## src/rtl/instruction_register_if.sv

```systemverilog
// instruction_register_if: TAP-controller-to-IR strobes, serial data and decoder-facing outputs.
interface instruction_register_if #(parameter int IR_WIDTH = 4);
   logic                tlr;
   logic                capture_ir;
   logic                shift_ir;
   logic                update_ir;
   logic                tdi;
   logic                tdo;
   logic                tdo_en;
   logic [IR_WIDTH-1:0] parallel_out;
   logic                ir_updated;
   modport master (
      output tlr, capture_ir, shift_ir, update_ir, tdi,
      input  tdo, tdo_en, parallel_out, ir_updated
   );
   modport slave (
      input  tlr, capture_ir, shift_ir, update_ir, tdi,
      output tdo, tdo_en, parallel_out, ir_updated
   );
endinterface

```

## src/rtl/instruction_register.sv

```systemverilog
// instruction_register: JTAG IR shift stage plus update/hold stage feeding the instruction decoder.
// Optional IR_OPCODE_FILTER_EN replaces unknown opcodes with BYPASS at Update-IR.
module instruction_register #(
   parameter int                  IR_WIDTH      = 4,
   parameter logic [IR_WIDTH-1:0] CAPTURE_VALUE = IR_WIDTH'(4'b0001),
   parameter logic [IR_WIDTH-1:0] RESET_OPCODE  = IR_WIDTH'(4'b1110)
) (
   input logic                    TCK,
   input logic                    TRST,
   instruction_register_if.slave  ir
);
   logic [IR_WIDTH-1:0] shift_reg;
   logic [IR_WIDTH-1:0] parallel_out;
   logic [IR_WIDTH-1:0] commit;
   logic                tdo_en;
   logic                ir_updated;
`ifdef IR_OPCODE_FILTER_EN
   localparam logic [IR_WIDTH-1:0] EXTEST  = IR_WIDTH'(4'b0000);
   localparam logic [IR_WIDTH-1:0] SAMPLE  = IR_WIDTH'(4'b0001);
   localparam logic [IR_WIDTH-1:0] PRELOAD = IR_WIDTH'(4'b0010);
   localparam logic [IR_WIDTH-1:0] AHB     = IR_WIDTH'(4'b1010);
   localparam logic [IR_WIDTH-1:0] IDCODE  = IR_WIDTH'(4'b1110);
   localparam logic [IR_WIDTH-1:0] BYPASS  = '1;
   assign commit = (shift_reg inside {BYPASS, SAMPLE, PRELOAD, EXTEST, IDCODE, AHB}) ? shift_reg : BYPASS;
`else
   assign commit = shift_reg;
`endif
   always_ff @(posedge TCK or posedge TRST)
      if (TRST) begin
         shift_reg    <= CAPTURE_VALUE;
         parallel_out <= RESET_OPCODE;
         tdo_en       <= 1'b0;
         ir_updated   <= 1'b0;
      end else begin
         shift_reg    <= (ir.tlr || ir.capture_ir) ? CAPTURE_VALUE :
                         ir.shift_ir ? {ir.tdi, shift_reg[IR_WIDTH-1:1]} : shift_reg;
         // update samples the pre-edge shift_reg, so it coexists with capture/shift
         parallel_out <= ir.tlr ? RESET_OPCODE : ir.update_ir ? commit : parallel_out;
         ir_updated   <= !ir.tlr && ir.update_ir;
         tdo_en       <= ir.shift_ir;
      end
   assign ir.tdo          = shift_reg[0];
   assign ir.tdo_en       = tdo_en;
   assign ir.parallel_out = parallel_out;
   assign ir.ir_updated   = ir_updated;
endmodule
```

## src/flat_wrapper.sv

```systemverilog
// flat-port wrapper written by rule: the top's interface ports become plain ports
module instruction_register_flat 
#(
   parameter int                  IR_WIDTH      = 4,
   parameter logic [IR_WIDTH-1:0] CAPTURE_VALUE = IR_WIDTH'(4'b0001),
   parameter logic [IR_WIDTH-1:0] RESET_OPCODE  = IR_WIDTH'(4'b1110)
)
  (TCK, TRST, ir_tlr, ir_capture_ir, ir_shift_ir, ir_update_ir, ir_tdi, ir_tdo, ir_tdo_en, ir_parallel_out, ir_ir_updated);
  instruction_register_if #(.IR_WIDTH(IR_WIDTH)) ir_i ();
  input logic TCK;
  input logic TRST;
  input wire logic [$bits(ir_i.tlr)-1:0] ir_tlr;
  input wire logic [$bits(ir_i.capture_ir)-1:0] ir_capture_ir;
  input wire logic [$bits(ir_i.shift_ir)-1:0] ir_shift_ir;
  input wire logic [$bits(ir_i.update_ir)-1:0] ir_update_ir;
  input wire logic [$bits(ir_i.tdi)-1:0] ir_tdi;
  output wire logic [$bits(ir_i.tdo)-1:0] ir_tdo;
  output wire logic [$bits(ir_i.tdo_en)-1:0] ir_tdo_en;
  output wire logic [$bits(ir_i.parallel_out)-1:0] ir_parallel_out;
  output wire logic [$bits(ir_i.ir_updated)-1:0] ir_ir_updated;
  assign ir_i.tlr = ir_tlr;
  assign ir_i.capture_ir = ir_capture_ir;
  assign ir_i.shift_ir = ir_shift_ir;
  assign ir_i.update_ir = ir_update_ir;
  assign ir_i.tdi = ir_tdi;
  assign ir_tdo = ir_i.tdo;
  assign ir_tdo_en = ir_i.tdo_en;
  assign ir_parallel_out = ir_i.parallel_out;
  assign ir_ir_updated = ir_i.ir_updated;
  instruction_register #(.IR_WIDTH(IR_WIDTH), .CAPTURE_VALUE(CAPTURE_VALUE), .RESET_OPCODE(RESET_OPCODE)) u_core (.TCK(TCK), .TRST(TRST), .ir(ir_i));
endmodule
```

## config.mk

```make
export PLATFORM = asap7
export DESIGN_NAME = instruction_register_flat
export DESIGN_NICKNAME = d
export VERILOG_FILES = /design/src/rtl/instruction_register_if.sv /design/src/rtl/instruction_register.sv /design/src/flat_wrapper.sv
export SDC_FILE = /design/constraint.sdc
export NUM_CORES = 1
export LEC_CHECK = 0
export BUFFER_PORTS_ARGS = -buffer_cell BUFx2_ASAP7_75t_R
export CORE_AREA = 1 1 5.1 5.3
export CORNER = TC
export CTS_CLUSTER_DIAMETER = 20
export DETAILED_ROUTE_END_ITERATION = 8
export DIE_AREA = 0 0 6.1 6.3
export SYNTH_ARGS = -nofsm -noshare
export SYNTH_HDL_FRONTEND = slang
export SYNTH_SLANG_ARGS = --single-unit
```

## constraint.sdc

```tcl
# times in ps, capacitances in fF
create_clock -name TCK -period 350 [get_ports TCK]
set_clock_uncertainty 20 [all_clocks]
set_input_delay 17.5 -clock TCK [delete_from_list [all_inputs] [get_ports TCK]]
set_output_delay 17.5 -clock TCK [all_outputs]
set_load 0.5 [all_outputs]
```

==> results of run 1 <==
[timing repair]
| action | in CTS | in global routing |
|---|---|---|
| hold endpoints to repair | 19 | 0 |
| resized for setup | 0 | 0 |
| hold buffers | 13 | 0 |
[routing by layer]
layer  global-route usage, %  share of wire (%)  routed length, um
M2                     6.243                 34                 36
M3                     8.055                 50                 54
M4                     1.491                7.5                  8
M5                     2.938                6.5                  7
M6                         0                  0                  0
M7                         0                  0                  0
[path summary, 6_finish.rpt]
path | end | cells after the start | slack (ps)
worst max register to register | u_core.ir.parallel_out[3] | 3 | 181
worst min register to register | u_core.ir.parallel_out[2] | 2 | 49
worst min-delay path | u_core.commit[3] | 3 | 5
max in group asynchronous | u_core.ir.parallel_out[3] | 4 | 247
worst max-delay path | ir_tdo | 2 | 168
min in group asynchronous | u_core.ir.ir_updated | 4 | 9
[cell families (layout without fill, tap and decap cells)]
family,count (synthesis),in the layout,share of synthesized area [%]
AO/OA/AOI/OAI,8,8,12.73
buffers and inverters,12,42,8.409
flip-flops,10,10,59.09
other,1,10,0.6818
AND/OR/NAND/NOR,14,14,19.09
[critical path, cell delays in order (launching register included)]
cell and delay [ps]:
DFFASRHQNx1 70, INVx1 15, BUFx2 20
[state kept, by name, indices dropped and copies added, names as in the netlist]
signal                  count
u_core.commit               4
u_core.ir.parallel_out      4
u_core.ir.ir_updated        1
u_core.ir.tdo_en            1
[report_power, final]
part | internal [mW] | leakage [nW] | switching, mW
registers | 0.0272 | 1.74 | 0.00104
logic | 0.00697 | 3.97 | 0.00594
clock network | 0.0183 | 0.443 | 0.0118
[area by class of cell]
class / count / share of cell area, %
Inverter: 12 / 5.409
Timing Repair Buffer: 26 / 19.01
Clock buffer: 4 / 3.947
Sequential cell: 10 / 38.01
Tap cell: 30 / 8.772
Tie cell: 10 / 4.386
Multi-Input combinational cell: 22 / 20.47
[layout by cell type (no fill, tap or decap)]
| master | instances |
|---|---|
| AND2x2 | 5 |
| NAND2x1 | 8 |
| BUFx2 | 29 |
| INVx2 | 1 |
| OA211x2 | 4 |
| NOR2x1 | 1 |
| DFFASRHQNx1 | 10 |
| BUFx8 | 1 |
| INVx1 | 11 |
| AO21x1 | 4 |
| TIEHIx1 | 10 |
==> results.json, run 1 <==
{
  "vias": 494,
  "postCtsSetupBuffers": 0,
  "holdWs_ps": 4.848,
  "vias_per_cell": 4.333,
  "fin_ws_ps": 168.2,
  "async_flop_share_pct": 100.0,
  "die-width_um": 6.100,
  "maxCapViolations": 0,
  "crit_required_ps": 313,
  "grtUsageTotal_pct": 3.839,
  "gp_congestion": 0.4725,
  "drive_gt1_share_pct": 47.62,
  "clock.fmax_mhz": 5499,
  "num_rows": 15,
  "worstSkewPairLatency_ps": 39,
  "die_area_um2": 38.43,
  "synth_top_area_cell": "DFFASRHQNx1",
  "post_dp_cell_area_um2": 8.631,
  "finalCriticalPeriod_ps": 181.8,
  "hold_viol": 0,
  "cp_max_fo": 3,
  "cts_root_buf": "BUFx2",
  "cts_buffer_depth": 2,
  "wl_per_cell_um": 0.9386,
  "ys_seq_area_share_pct": 59.09,
  "detail_route.iter0.violations": 4,
  "finalInstanceArea_um2": 9.973,
  "cts_tree": "done",
  "hold_path.class": "primary input to flop",
  "synthTopCellsByCount": "INVx1, DFFASRHQNx1, NAND2x1",
  "worstMarginPinSlew_ps": 97.16,
  "arrival_ps": 144,
  "port_buffers": 13,
  "ios": 14,
  "grt_pass1_vias": 502,
  "fillers": 98,
  "cts_htree_levels": 1,
  "period_share_pct": 51.95,
  "routed_wl_um": 107,
  "synth.yosys.warnings": 1,
  "startpoint_type": "flop",
  "finalPower_mw": 0.07125,
  "dp_hpwl_um": 78.10,
  "synth.most_common_cell": "INVx1",
  "fin_nets": 92,
  "slew-limit-headroom_pct": 69.64,
  "pre_cts_ws_ps": 176.0,
  "grt_pass1_wl_um": 185,
  "die_h_um": 6.300,
  "drc_errors": 0,
  "reg2reg_from": "u_core.commit[3]",
  "utilization_pct": 60.80,
  "critPathKind": "flop to output port",
  "grt_max_degree": 11,
  "hold_path.startpoint": "ir_tdi",
  "synth.top_cell.area_share_pct": 59.09,
  "ys_types": 9,
  "rsz0062_at_grt": "no",
  "synth-seq-cells": 10,
  "cp-end-kind": "output port",
  "instances_no_fill": 114,
  "postSynthCellCount": 45,
  "seq_area_um2": 3.791,
  "antenna_left": 0,
  "grt_overflow": 0,
  "setup-tns-final_ps": 0,
  "status": "completed",
  "cts_sinks": 10,
  "synth_flop_cell": "DFFASRHQNx1",
  "start_util_pct": 39.11,
  "multi_input_area_um2": 2.041,
  "core-area_um2": 16.40,
  "numCtsBuffers": 3,
  "leakagePower_nw": 6.156,
  "dp.cells": 97,
  "syn_avg_cell_area_um2": 0.1426,
  "syn_area_um2": 6.415,
  "syn2layout_area_growth_pct": 55.46,
  "first_pass_iters": 2,
  "crit_start": "u_core.commit[0]",
  "ir_drop_mv": 1.861,
  "setup_viol": 0,
  "yosys-top-cells-area": "DFFASRHQNx1, NAND2x1, INVx1, OA211x2, AND2x2",
  "diodes": 0,
  "drv_slew": 0,
  "clkSlewWorstSetupHoldPaths_ps": 21,
  "power_density_nw_per_um2": 7145
}
Power figures use the tool's default switching activity.
==> run 2: changes to the inputs <==
--- a/config.mk
+++ b/config.mk
@@ -11,6 +11,7 @@
 export CTS_CLUSTER_DIAMETER = 20
 export DETAILED_ROUTE_END_ITERATION = 8
 export DIE_AREA = 0 0 6.1 6.3
+export PLACE_DENSITY = 0.66
 export SYNTH_ARGS = -nofsm -noshare
 export SYNTH_HDL_FRONTEND = slang
 export SYNTH_SLANG_ARGS = --single-unit
==> constraint.sdc (replaced) <==
# times in ps, capacitances in fF
create_clock -name TCK -period 160 [get_ports TCK]
set_clock_uncertainty 20 [all_clocks]
set_input_delay 8 -clock TCK [delete_from_list [all_inputs] [get_ports TCK]]
set_output_delay 8 -clock TCK [all_outputs]
set_load 0.5 [all_outputs]
==> results.json, run 2 (synthesis gave the netlist of run 1 again) <==
{
  "startpoint_type": "flop",
  "fin_nets": 101,
  "maxCapViolations": 0,
  "syn2layout_area_growth_pct": 65.69,
  "cpLargestDelayFamily": "flip-flops",
  "violations": "setup timing",
  "pre_cts_ws_ps": -7.226,
  "final_common_cell": "BUFx2",
  "slew-limit-headroom_pct": 69.21,
  "grtUsageTotal_pct": 4.653,
  "worstSkewPairLatency_ps": 38,
  "cp_max_fo": 2,
  "die_area_um2": 38.43,
  "dp_hpwl_um": 84.80,
  "numCtsBuffers": 3,
  "cp_num_buf_inv": 1,
  "rsz0062_at_grt": "yes",
  "port_buffers": 13,
  "first_pass_iters": 2,
  "cts_htree_levels": 1,
  "wl_m4_um": 8,
  "num_rows": 15,
  "wl_m2_um": 40,
  "ir_drop_mv": 3.998,
  "vias_per_cell": 4.213,
  "setup_viol": 5,
  "cp_slowest_cell": "DFFASRHQNx1",
  "cts_sinks": 10,
  "top_layer": "M5",
  "cts_root_buf": "BUFx2",
  "die-width_um": 6.100,
  "cts_buffer_depth": 2,
  "routed_wl_um": 127,
  "clock.fmax_mhz": 6146,
  "cp-end-kind": "flop",
  "hold_viol": 0,
  "die_h_um": 6.300,
  "fin_ws_ps": -2.718,
  "core-area_um2": 16.40,
  "critPathKind": "flop to flop",
  "crit_chain": "BUFx3, NAND2x1, OA211x2",
  "wl_per_cell_um": 1.041,
  "hold_path.class": "primary input to async pin",
  "diodes": 0,
  "layout_common_cells": "BUFx2, BUFx3, INVx1, DFFASRHQNx1, TIEHIx1",
  "detail_route.iter0.violations": 3,
  "drc_errors": 0,
  "grt_overflow": 0,
  "antenna_left": 0,
  "period_share_pct": 101.7,
  "holdWs_ps": 1.301,
  "utilization_pct": 64.80,
  "ios": 14,
  "status": "complete, but fails checks",
  "leakagePower_nw": 7.320,
  "grt_pass1_wl_um": 212,
  "drive_gt1_share_pct": 52.17,
  "arrival_ps": 167,
  "m3WireLength_um": 67,
  "grt_pass1_vias": 528,
  "start_util_pct": 39.11,
  "worstMarginPinSlew_ps": 98.53,
  "gp_congestion": 0.4580,
  "vias": 514,
  "cp_slowest_stage_delay_ps": 65,
  "finalCriticalPeriod_ps": 162.7,
  "cts_tree": "done",
  "setup-tns-final_ps": -10.53,
  "clkSlewWorstSetupHoldPaths_ps": 19,
  "power_density_nw_per_um2": 13140,
  "crit_required_ps": 164,
  "drv_slew": 0,
  "grt_max_degree": 11
}
run 2: changes by cell type in the layout (fill, tap and decap cells not counted), sizes merged:
cell / before / now
BUF: 30 / 38
run 2: worst paths after layout:
kind | cells past startpoint | from | end | slack [ps]
max | 3 | u_core.commit[0] | u_core.ir.parallel_out[0] | -3
min | 4 | TRST | u_core.ir.ir_updated | 1
max reg2reg | 3 | u_core.commit[0] | u_core.ir.parallel_out[0] | -3
min reg2reg | 2 | u_core.ir.parallel_out[1] | u_core.ir.parallel_out[1] | 51
max in group asynchronous | 4 | TRST | u_core.commit[0] | 67
min in group TCK | 3 | ir_update_ir | u_core.ir.parallel_out[0] | 6
run 2: tightest hold or removal path, delay by kind of cell:
family   cells  cell delay (ps)
buf+inv      4               88
run 2: where the power goes:
| part | total (mW) | internal, mW | switching [mW] |
|---|---|---|---|
| sequential | 0.0616 | 0.0597 | 0.00195 |
| clock | 0.0433 | 0.0193 | 0.0240 |
| combinational | 0.0347 | 0.0200 | 0.0147 |
run 2: cell type report:
type | instances | area (um^2)
fillers | 103 | 5.774
repair buffers | 35 | 2.726
well taps | 30 | 0.8748
clock buffers | 3 | 0.2187
inverters | 12 | 0.5395
tie cells | 10 | 0.4374
flip-flops and latches | 10 | 3.791
multi-input cells | 22 | 2.041
run 2: through the flow:
step           std cells  power (mW)  instance area (um^2)
2_1_floorplan         54     0.07784                 6.809
3_3_place_gp         100     0.08735                 8.894
3_5_place_dp         100     0.08781                 8.894
4_1_cts              120      0.1369                 10.40
5_1_grt              122      0.1450                 10.63
6_report             122      0.1396                 10.63
run 2: per-layer routing:
layer / vias to the layer above / track usage, %
M1: 218 / -
M5: 0 / 4.353
M7: - / 0
M3: 22 / 9.439
M2: 264 / 7.620
M6: 0 / 0
M4: 10 / 1.376
run 2: repair_timing:
item,4_1_cts,5_1_grt
resized for setup,1,4
pin swaps,3,2
endpoints found under the setup margin,8,12
endpoints found under the hold margin,20,0
setup buffers,2,2
hold buffers,15,0
==> run 3: changes to the inputs <==
--- a/config.mk
+++ b/config.mk
@@ -5,13 +5,14 @@
 export SDC_FILE = /design/constraint.sdc
 export NUM_CORES = 1
 export LEC_CHECK = 0
+export ABC_AREA = 1
 export BUFFER_PORTS_ARGS = -buffer_cell BUFx2_ASAP7_75t_R
-export CORE_AREA = 1 1 5.1 5.3
+export CORE_UTILIZATION = 46
 export CORNER = TC
 export CTS_CLUSTER_DIAMETER = 20
 export DETAILED_ROUTE_END_ITERATION = 8
-export DIE_AREA = 0 0 6.1 6.3
-export PLACE_DENSITY = 0.66
+export PLACE_DENSITY = 0.74
 export SYNTH_ARGS = -nofsm -noshare
 export SYNTH_HDL_FRONTEND = slang
 export SYNTH_SLANG_ARGS = --single-unit
+export TNS_END_PERCENT = 5
==> results.json, run 3 <==
{
  "cpLargestDelayFamily": "flip-flops",
  "syn_avg_cell_area_um2": 0.1425,
  "maxCapViolations": 0,
  "synth.yosys.warnings": 1,
  "worstSkewPairLatency_ps": 39,
  "holdWs_ps": 0.7674,
  "cts_sinks": 10,
  "post_dp_cell_area_um2": 9.331,
  "antenna_left": 0,
  "layout_common_cells": "BUFx2, INVx1, DFFASRHQNx1, TIEHIx1, BUFx3",
  "syn2layout_area_growth_pct": 47.50,
  "finalInstanceArea_um2": 11.14,
  "start_util_pct": 50.00,
  "numCtsBuffers": 3,
  "core-area_um2": 15.10,
  "setup_viol": 2,
  "synth-seq-cells": 10,
  "num_rows": 14,
  "synthTopCellsByCount": "DFFASRHQNx1, INVx1, NAND2x1",
  "ios": 14,
  "pre_cts_ws_ps": 11.56,
  "port_buffers": 13,
  "cp_slowest_cell": "DFFASRHQNx1",
  "syn_area_um2": 7.552,
  "hold_path.class": "primary input to async pin",
  "final_common_cell": "BUFx2",
  "rsz0062_at_grt": "yes",
  "slew-limit-headroom_pct": 70.09,
  "cts_root_buf": "BUFx2",
  "gp_congestion": 0.4846,
  "finalPower_mw": 0.1365,
  "grt_pass1_wl_um": 212,
  "p_int_mw": 0.09317,
  "cp-end-kind": "output port",
  "hold_viol": 0,
  "status": "complete, but fails checks",
  "power_frac_clock_pct": 31.7,
  "utilization_pct": 73.75,
  "grtUsageTotal_pct": 4.897,
  "die_h_um": 6.051,
  "ys_seq_area_share_pct": 50.19,
  "routed_wl_um": 127,
  "cts_htree_levels": 1,
  "p_switching_mw": 0.04327,
  "crit_chain": "INVx1, BUFx3",
  "crit_start": "u_core.ir.parallel_out[0]",
  "synth_top_area_cell": "DFFASRHQNx1",
  "fin_nets": 104,
  "async_flop_share_pct": 100.0,
  "period_share_pct": 100.7,
  "postSynthCellCount": 53,
  "critPathKind": "flop to output port",
  "first_pass_iters": 1,
  "grt_max_degree": 11,
  "startpoint_type": "flop",
  "die-width_um": 6.051,
  "dp.cells": 100,
  "die_area_um2": 36.61,
  "clkSlewWorstSetupHoldPaths_ps": 18,
  "diodes": 0,
  "drc_errors": 0,
  "arrival_ps": 133,
  "grt_overflow": 0,
  "m3WireLength_um": 64,
  "switching_share_pct": 31.71,
  "cts_buffer_depth": 2,
  "wl_m2_um": 41,
  "cp_max_fo": 2,
  "cts_tree": "done",
  "dp_hpwl_um": 89.30,
  "vias_per_cell": 4.463,
  "power_density_nw_per_um2": 12250,
  "cp_num_buf_inv": 2,
  "setup-tns-final_ps": -1.663,
  "reg2reg_from": "u_core.commit[0]",
  "pwr-share-comb_pct": 25.3,
  "ir_drop_mv": 3.034,
  "synth.top_cell.area_share_pct": 50.19,
  "synth_flop_cell": "DFFASRHQNx1",
  "detail_route.iter0.violations": 0,
  "seqPwrFrac_pct": 43.0,
  "finalCriticalPeriod_ps": 161.1,
  "leakagePower_nw": 7.173,
  "drv_slew": 0,
  "instances_no_fill": 123,
  "drive_gt1_share_pct": 47.37,
  "clock.fmax_mhz": 6207,
  "vias": 549,
  "worstMarginPinSlew_ps": 95.72,
  "yosys-top-cells-area": "DFFASRHQNx1, AOI21x1, NAND2x1, OAI21x1, INVx1",
  "wl_per_cell_um": 1.033,
  "ys_types": 14,
  "crit_required_ps": 132,
  "grt_pass1_vias": 523,
  "cp_slowest_stage_delay_ps": 57,
  "wl_m4_um": 11,
  "fin_ws_ps": -1.107,
  "violations": "setup timing"
}
## run 3: cell count changes after synthesis, sizes merged
cell	change
AND2	-3
AO21	-4
AOI21	+6
BUF	+3
INV	+3
NAND3	+1
NOR2	+2
OA211	-4
OAI21	+4
## run 3: cell families after synthesis
family / share of synthesized area, %
buf+inv: 15.06
simple gates: 18.73
compound gates: 15.44
other cells: 0.5792
flops: 50.19
## run 3: final cells by class
cell class	instances	area, um^2
clock buffer	3	0.2187
inverter	15	0.7582
sequential	10	3.791
tap	28	0.8165
timing repair buffer	33	2.537
multi-input combinational	24	2.581
tie	10	0.4374
fill	91	3.966
## run 3: repair_timing
item,4_1_cts,5_1_grt
cloned,0,0
endpoints found under the hold margin,20,0
setup buffers,1,3
setup endpoints to repair,5,5
gates resized for setup,4,1
hold buffers,16,0
## run 3: tightest hold or removal path: cells and delay by family
family,cells,cell delay [ps]
buffers and inverters,4,87
## run 3: final timing paths
kind	to	slack [ps]	cells past startpoint
max in group asynchronous	u_core.commit[0]	68	4
min in group TCK	u_core.ir.ir_updated	2	4
min reg2reg	u_core.ir.parallel_out[1]	50	2
min	u_core.commit[3]	0.8	4
max	ir_parallel_out[0]	-1	2
max reg2reg	u_core.commit[0]	7	4
## run 3: layer usage
metal  track usage [%]  up-vias  share of wire (%)
M1                   -      225                  -
M2               8.442      285                 32
M3               9.506       27                 50
M4               1.671       12                8.7
M5               4.785        0                7.9
M6                   0        0                  0
M7                   0        -                  0
## run 3: power by group through the flow
| stage | registers (mW) | logic [mW] | clock network, mW |
|---|---|---|---|
| 2_1_floorplan | 0.0601 | 0.0189 | 0 |
| 3_3_place_gp | 0.0602 | 0.0238 | 0 |
| 3_5_place_dp | 0.0604 | 0.0240 | 0 |
| 4_1_cts | 0.0590 | 0.0318 | 0.0438 |
| 5_1_grt | 0.0587 | 0.0364 | 0.0461 |
| 6_report | 0.0586 | 0.0346 | 0.0433 |
